<file path="config.mk">
export PLATFORM = asap7
export DESIGN_NAME = match_controller
export DESIGN_NICKNAME = d
export VERILOG_FILES = /design/src/rtl/match_controller.sv
export SDC_FILE = /design/constraint.sdc
export NUM_CORES = 1
export LEC_CHECK = 0
export ABC_AREA = 0
export BUFFER_PORTS_ARGS = -buffer_cell BUFx4_ASAP7_75t_R
export CAP_MARGIN = 20
export CORE_MARGIN = 1.5
export CORE_UTILIZATION = 40
export CORNER = WC
export DETAILED_ROUTE_END_ITERATION = 7
export GPL_TIMING_DRIVEN = 0
export PLACE_DENSITY = 0.73
export SYNTH_ARGS = -nofsm -noshare
export SYNTH_HDL_FRONTEND = slang
export SYNTH_SLANG_ARGS = --single-unit
</file>
<file path="constraint.sdc">
# times in ps, capacitances in fF
create_clock -name clk -period 470 [get_ports clk]
set_clock_uncertainty 20 [all_clocks]
set_input_delay 70.5 -clock clk [delete_from_list [all_inputs] [get_ports clk]]
set_output_delay 70.5 -clock clk [all_outputs]
set_load 2 [all_outputs]
</file>
<file path="src/rtl/match_controller.sv">
// Best-of-N match sequencer: countdown, fight timer, KO/timeout judging, win tallies
// and the per-round player reset pulse, all on the per-frame game clock.
module match_controller #(
    parameter int FRAME_HZ      = 60,
    parameter int COUNTDOWN_S   = 3,
    parameter int ROUND_TIME_S  = 99,
    parameter int RESULT_HOLD_S = 2,
    parameter int ROUNDS_TO_WIN = 2,
    parameter int MAX_ROUNDS    = 5,
    parameter int HEALTH_W      = 3
) (
    input  logic                clk,
    input  logic                rst,
    input  logic                start,
    input  logic [HEALTH_W-1:0] p1_health,
    input  logic [HEALTH_W-1:0] p2_health,
    output logic [2:0]          game_state,
    output logic [6:0]          secs_left,
    output logic [3:0]          round_num,
    output logic [2:0]          p1_wins,
    output logic [2:0]          p2_wins,
    output logic [1:0]          round_winner,
    output logic [1:0]          match_winner,
    output logic                round_reset
);

    localparam int FW = (FRAME_HZ > 1) ? $clog2(FRAME_HZ) : 1;
    localparam logic [FW-1:0] FRAME_LAST = FW'(FRAME_HZ - 1);

    typedef enum logic [2:0] {
        S_IDLE      = 3'd0,
        S_COUNTDOWN = 3'd1,
        S_FIGHT     = 3'd2,
        S_ROUND_END = 3'd3,
        S_MATCH_END = 3'd4
    } state_t;

    state_t          state_q;
    logic [FW-1:0]   frame_q;
    logic [6:0]      secs_q;
    logic [3:0]      round_q;
    logic [2:0]      p1_wins_q;
    logic [2:0]      p2_wins_q;
    logic [1:0]      round_winner_q;
    logic [1:0]      match_winner_q;
    logic            round_reset_q;
    logic            start_q;

    logic            start_rise_d;
    logic            phase_done_d;
    logic [1:0]      round_result_d;

    assign start_rise_d = start & ~start_q;
    // Last frame of the final second of the current timed phase.
    assign phase_done_d = (frame_q == FRAME_LAST) && (secs_q == 7'd1);

    // Judge the fight this frame: KO has priority over timer expiry.
    always_comb begin
        round_result_d = 2'd0;
        if ((p1_health == '0) && (p2_health == '0)) begin
            round_result_d = 2'd3;
        end else if (p2_health == '0) begin
            round_result_d = 2'd1;
        end else if (p1_health == '0) begin
            round_result_d = 2'd2;
        end else if (phase_done_d) begin
            if (p1_health > p2_health) begin
                round_result_d = 2'd1;
            end else if (p2_health > p1_health) begin
                round_result_d = 2'd2;
            end else begin
                round_result_d = 2'd3;
            end
        end else begin
            round_result_d = 2'd0;
        end
    end

    // Match sequencer state, timers, tallies and registered outputs.
    always_ff @(posedge clk) begin
        if (rst) begin
            state_q        <= S_IDLE;
            frame_q        <= '0;
            secs_q         <= 7'd0;
            round_q        <= 4'd0;
            p1_wins_q      <= 3'd0;
            p2_wins_q      <= 3'd0;
            round_winner_q <= 2'd0;
            match_winner_q <= 2'd0;
            round_reset_q  <= 1'b0;
            start_q        <= 1'b1;
        end else begin
            start_q       <= start;
            round_reset_q <= 1'b0;
            case (state_q)
                S_IDLE, S_MATCH_END: begin
                    if (start_rise_d) begin
                        state_q        <= S_COUNTDOWN;
                        frame_q        <= '0;
                        secs_q         <= 7'(COUNTDOWN_S);
                        round_q        <= 4'd1;
                        p1_wins_q      <= 3'd0;
                        p2_wins_q      <= 3'd0;
                        round_winner_q <= 2'd0;
                        match_winner_q <= 2'd0;
                        round_reset_q  <= 1'b1;
                    end
                end
                S_COUNTDOWN: begin
                    if (phase_done_d) begin
                        state_q <= S_FIGHT;
                        frame_q <= '0;
                        secs_q  <= 7'(ROUND_TIME_S);
                    end else if (frame_q == FRAME_LAST) begin
                        frame_q <= '0;
                        secs_q  <= secs_q - 7'd1;
                    end else begin
                        frame_q <= frame_q + FW'(1);
                    end
                end
                S_FIGHT: begin
                    if (round_result_d != 2'd0) begin
                        state_q        <= S_ROUND_END;
                        frame_q        <= '0;
                        secs_q         <= 7'(RESULT_HOLD_S);
                        round_winner_q <= round_result_d;
                        if (round_result_d == 2'd1) begin
                            p1_wins_q <= p1_wins_q + 3'd1;
                        end
                        if (round_result_d == 2'd2) begin
                            p2_wins_q <= p2_wins_q + 3'd1;
                        end
                    end else if (frame_q == FRAME_LAST) begin
                        frame_q <= '0;
                        secs_q  <= secs_q - 7'd1;
                    end else begin
                        frame_q <= frame_q + FW'(1);
                    end
                end
                S_ROUND_END: begin
                    if (phase_done_d) begin
                        frame_q <= '0;
                        if (p1_wins_q == 3'(ROUNDS_TO_WIN)) begin
                            state_q        <= S_MATCH_END;
                            secs_q         <= 7'd0;
                            match_winner_q <= 2'd1;
                        end else if (p2_wins_q == 3'(ROUNDS_TO_WIN)) begin
                            state_q        <= S_MATCH_END;
                            secs_q         <= 7'd0;
                            match_winner_q <= 2'd2;
                        end else if (round_q == 4'(MAX_ROUNDS)) begin
                            state_q <= S_MATCH_END;
                            secs_q  <= 7'd0;
                            if (p1_wins_q > p2_wins_q) begin
                                match_winner_q <= 2'd1;
                            end else if (p2_wins_q > p1_wins_q) begin
                                match_winner_q <= 2'd2;
                            end else begin
                                match_winner_q <= 2'd3;
                            end
                        end else begin
                            state_q        <= S_COUNTDOWN;
                            secs_q         <= 7'(COUNTDOWN_S);
                            round_q        <= round_q + 4'd1;
                            round_winner_q <= 2'd0;
                            round_reset_q  <= 1'b1;
                        end
                    end else if (frame_q == FRAME_LAST) begin
                        frame_q <= '0;
                        secs_q  <= secs_q - 7'd1;
                    end else begin
                        frame_q <= frame_q + FW'(1);
                    end
                end
                default: begin
                    state_q <= S_IDLE;
                    frame_q <= '0;
                    secs_q  <= 7'd0;
                end
            endcase
        end
    end

    assign game_state   = state_q;
    assign secs_left    = secs_q;
    assign round_num    = round_q;
    assign p1_wins      = p1_wins_q;
    assign p2_wins      = p2_wins_q;
    assign round_winner = round_winner_q;
    assign match_winner = match_winner_q;
    assign round_reset  = round_reset_q;

endmodule

</file>
# Word-level counts from Yosys, hierarchy flattened

Index checks and enable logic that the tools add are counted.

Bits in registers: 32
Bits of input ports: 9
Output and inout bits: 25
Logic and storage cells: 120

$add $sub $neg: 5
Magnitude comparators: 4
Equality and inequality tests: 21
Multiplexer cells: 61
Bitwise logic cells: 2
Reduce and logical (&&, ||, !) cells: 17

Operators with widths:

| operator            | number |
|---|---|
| $mux 2              | 19 |
| $mux 3              | 12 |
| $mux 7              | 5 |
| $pmux 7 s4          | 1 |
| $mux 6              | 4 |
| $mux 4              | 5 |
| $ne 2x2->1 const B  | 9 |
| $pmux 6 s3          | 1 |
| $reduce_and 4->1    | 4 |
| $eq 3x2->1 const B  | 4 |
| $gt 3x3->1          | 4 |
| $pmux 3 s2          | 2 |
| $pmux 3 s4          | 1 |
| $logic_not 3->1     | 3 |
| $pmux 4 s2          | 1 |
| $eq 7x1->1 const B  | 1 |
| $mux 1              | 7 |
| $reduce_and 7->1    | 1 |
| $sub 7x1->7 const B | 1 |
| $add 3x1->3 const B | 2 |
| $add 6x1->6 const B | 1 |
| $eq 6x6->1 const B  | 1 |
| $pmux 2 s3          | 1 |
| $reduce_and 6->1    | 1 |
| 15 further kinds    | 19 |

# Depth between registers and ports, before layout

Depth after elaboration: 11
Depth in mapped cells: 10
Gate-level depth less buffers: 7

# Worst setup path after synthesis

OpenSTA, ideal clock, no wires.

Path kind: register -> register
Start: register secs_q[1], in the netlist secs_left[1]
End: register round_q[3], in the netlist round_num[3]
Data arrival time: 451.0 ps
Setup slack: -30.9 ps
Cell stages (with the launch flop): 8
Path buffers: 0
Period minus slack after synthesis: 500.9 ps
Cell sequence: DFFHQNx1 AND4x1 AND4x2 AND4x1 OAI21x1 OR3x2 OR4x1 OAI21x1

Cells in the longest elaborated chain, start to end: 4

Ends and longest elaborated chain:

| item                              | RTL line | text |
|---|---|---|
| start: declaration                | 40       | `logic [6:0] secs_q;` |
| start signal: assignment          | 100      | `secs_q <= 7'(COUNTDOWN_S);` |
| start signal: assignment          | 113      | `secs_q <= 7'(ROUND_TIME_S);` |
| start signal: assignment          | 116      | `secs_q <= secs_q - 7'd1;` |
| $eq 7x1->1                        | 55       | `assign phase_done_d = (frame_q == FRAME_LAST) && (secs_q == 7'd1);` |
| $logic_and 1x1->1                 | 55       |  |
| $ne 2x2->1 (no source line)       | n/a      |  |
| $reduce_and 6->1 (no source line) | n/a      |  |
| end signal: assignment            | 164      | `round_q <= round_q + 4'd1;` |
| end: declaration                  | 41       | `logic [3:0] round_q;` |

No other way between the ends.
A chain may end at the register's enable or synchronous reset.

# Worst setup path after layout

Ends and elaborated chain as after synthesis.

==> key figures <==
Run status
  • Outcome: finished, violations left
  • Failing checks: negative setup slack

Finish
  • Non-Filler Instances: 401
  • Final instance area: 40.1 sq um
  • Post-Route Utilization: 52.1%
  • Register area: 9.33 sq um
  • Number of diodes: 0
  • Layout fillers: 437
  • Share of cells above drive strength 1: 48.1%
  • Area grow syn2layout: 25.1%
  • Area of the multi-input gates: 19.9 sq um
  • Fin nets: 346

Logic synthesis
  • Post-Syn Nets: 282
  • Commonest cells post-synth: DFFHQNx1, INVx1, NAND2x1
  • Cell Area, Synth: 32.0 sq um
  • Seq/Total Area, Yosys: 29.1%
  • Cell with the most instances after synthesis: DFFHQNx1
  • Ranking of synthesized cells by area: DFFHQNx1, OA21x2, NAND2x1
  • Netlist cell types: 42
  • Yosys top cell area share: 29.1%
  • Top_reg_cell synth: DFFHQNx1
  • Async set or reset register ratio after synthesis: 0%
  • Warnings from Yosys: 1
  • Synth area leader: DFFHQNx1
  • Synthesis-stage register bit count: 32
  • Mean Syn Cell Area: 0.117 sq um
  • Mapped Cells: 273

Global routing
  • Largest net degree at the start of global routing: 11
  • Vias in the first global route: 2374
  • Global-route usage over all layers: 5.72%
  • First-pass GRT wire length: 1.06 mm
  • GRT overflow: 0

STA
  • Slew Limit Fails: 0
  • Crit share post-route: 102%
  • Period minus WS final: 480 ps
  • Relative slew slack: 66.8%
  • Final worst setup slack: -9.98 ps
  • F_max: 2080 MHz
  • Worst-margin pin slew: 106 ps
  • Min Hold Slack: 19.0 ps
  • RSZ-0062 raised after global routing: true
  • Final hold vios: 0
  • Final setup violation count: 2

Clocking
  • Total CTS buffers: 5
  • Clock latency on the worst-skew pair: 77 ps
  • Clock Sink Count: 32
  • CTS root buffer: BUFx2
  • Clock transition at the registers of the reported paths: 47 ps
  • H-tree depth: 2
  • CTS Buffer Depth: 2
  • CTS tree: done

Die
  • Core Footprint: 77.0 sq um
  • Initial Utilization: 41.6%
  • Cell Rows: 32
  • # IOs: 34
  • Chip width: 12.0 um
  • Die footprint: 143 sq um
  • Chip height: 12.0 um

Pwr
  • Cell-internal power: 138 uW
  • PD cells: 5470 mW/mm^2
  • NetSw: 80.3 uW
  • Peak VDD IR: 0.00158 V
  • Sequential share of power: 34.4%
  • Comb power frac: 49.4%
  • Switching Share: 36.6%
  • Clock power share: 16.2%
  • Leak: 617 nW

Critical path
  • Worst setup path start: secs_left[1]$_SDFFE_PP0P_
  • Critical Path RT: 505 ps
  • WS Path Type: flop to flop
  • CP Launch Type: flop
  • Critical path's slowest cell: DFFHQNx1
  • Reg-to-reg startpoint: secs_left[1]$_SDFFE_PP0P_
  • Max FO, Critical Path: 6
  • Crit path largest cell delay: 88 ps
  • CP arrival: 515 ps
  • Cell Chain, Critical Path: AND4x1 > AND4x2 > AND4x1 > OAI21x1 > OR3x2 > OR4x1 > OAI21x1
  • CP Capture Type: flop

Placed design
  • Placement Cell Area: 37.2 sq um
  • Placer Congestion: 0.524
  • Port bufs: 32
  • Placed instance count: 369
  • Detailed Place HPWL: 493 um

Hold path
  • HP Class: input port to flop
  • Hold wc startpoint: start

Route
  • DRT Pass-1 Iters: 4
  • Final ANT Viol Nets: 0
  • Wl on M2: 271 um
  • M3 Wirelength: 332 um
  • M4 routed WL: 47 um
  • Vias after detailed routing: 2601
  • Vias per inst: 6.49
  • Drt wl/cell: 1.67 um
  • Post-Route WL: 671 um
  • Post-route DRC: 0
  • DRT iter0 DRCs: 44

Flow run
  • Max-cap violations: 0
## cells in the final DEF, fill, tap and decap left out, types with 4 or more instances in the layout
| cell | netlist | routed |
|---|---|---|
| AOI21x1 | 5 | 5 |
| BUFx2 | 10 | 36 |
| DFFHQNx1 | 32 | 32 |
| INVx2 | 5 | 5 |
| BUFx6f | 2 | 6 |
| AO21x1 | 15 | 14 |
| OR2x2 | 9 | 9 |
| AOI211x1 | 4 | 4 |
| OR3x1 | 11 | 11 |
| AND3x1 | 16 | 16 |
| NOR2x1 | 17 | 15 |
| NAND2x1 | 21 | 20 |
| BUFx4 | 0 | 32 |
| XNOR2x2 | 7 | 7 |
| BUFx3 | 4 | 4 |
| AND2x2 | 15 | 15 |
| AND4x1 | 7 | 7 |
| OA21x2 | 19 | 19 |
| OA211x2 | 7 | 7 |
| OR4x1 | 4 | 4 |
| INVx1 | 28 | 28 |
| OAI21x1 | 11 | 11 |
## flip-flops by register name (all words and copies together), names as in the netlist
register,flops
p1_wins,3
secs_left,7
match_winner,2
game_state,3
round_num,4
p2_wins,3
start_q,1
frame_q,6
round_reset,1
round_winner,2
## what timing repair did
item	in CTS	in global routing
pin swaps	9	17
setup endpoints to repair	28	14
setup buffers	17	11
hold buffers	0	0
gates resized for setup	6	6
## power groups by stage
| stage | sequential, mW | clock (mW) | combinational (mW) |
|---|---|---|---|
| after floorplan | 0.0791 | 0 | 0.0771 |
| after global placement | 0.0796 | 0 | 0.0935 |
| after detailed placement | 0.0797 | 0 | 0.0943 |
| after CTS | 0.0753 | 0.0363 | 0.101 |
| after global routing | 0.0757 | 0.0382 | 0.113 |
| final | 0.0754 | 0.0355 | 0.108 |
## per-stage QoR
step / setup TNS, ps / total power, mW / setup WS (ps)
2_1_floorplan: -124 / 0.156 / -26.9
3_3_place_gp: -621 / 0.173 / -53.9
3_5_place_dp: -680 / 0.174 / -56.6
4_1_cts: -16.2 / 0.213 / -9.92
5_1_grt: -59.3 / 0.227 / -15.7
6_report: -10.2 / 0.219 / -9.98
## per-layer routing
metal	GRT usage (%)	part of all wire, %	vias up
M2	12.8	40	1380
M4	1.57	7.0	26
M1	-	-	1067
M3	11.6	49	128
M5	1.74	3.0	0
M6	0	0	0
M7	0	0	-
## worst paths after layout
check	endpoint	slack, ps	depth (start not counted)
max reg2reg	round_num[3]$_SDFFE_PP0P_	-10	7
max	round_num[3]$_SDFFE_PP0P_	-10	7
min	start_q$_SDFF_PP1_	19	2
min reg2reg	match_winner[0]$_SDFFE_PP0P_	75	2
## cell type report
type | instances | share of cell area [%]
tap | 64 | 4.66
buffer | 13 | 3.38
sequential | 32 | 23.3
clock buffer | 7 | 1.49
multi-input combinational | 191 | 49.8
inverter | 34 | 3.97
timing repair buffer | 60 | 13.5
## logic make-up after synthesis
kind of cell / share of synthesized area (%)
AND/OR/NAND/NOR: 31.7
AO/OA/AOI/OAI: 25.5
buffers and inverters: 9.24
flip-flops: 29.1
XOR/XNOR: 4.00
adder cells (fa/ha/maj): 0.409
## critical path, delay by kind of cell, from the launching register on
kind	cells	cell delay, ps
simple gates	5	309
flops	1	88
compound gates	2	42
Note: power is estimated with default switching activity, not from simulation.
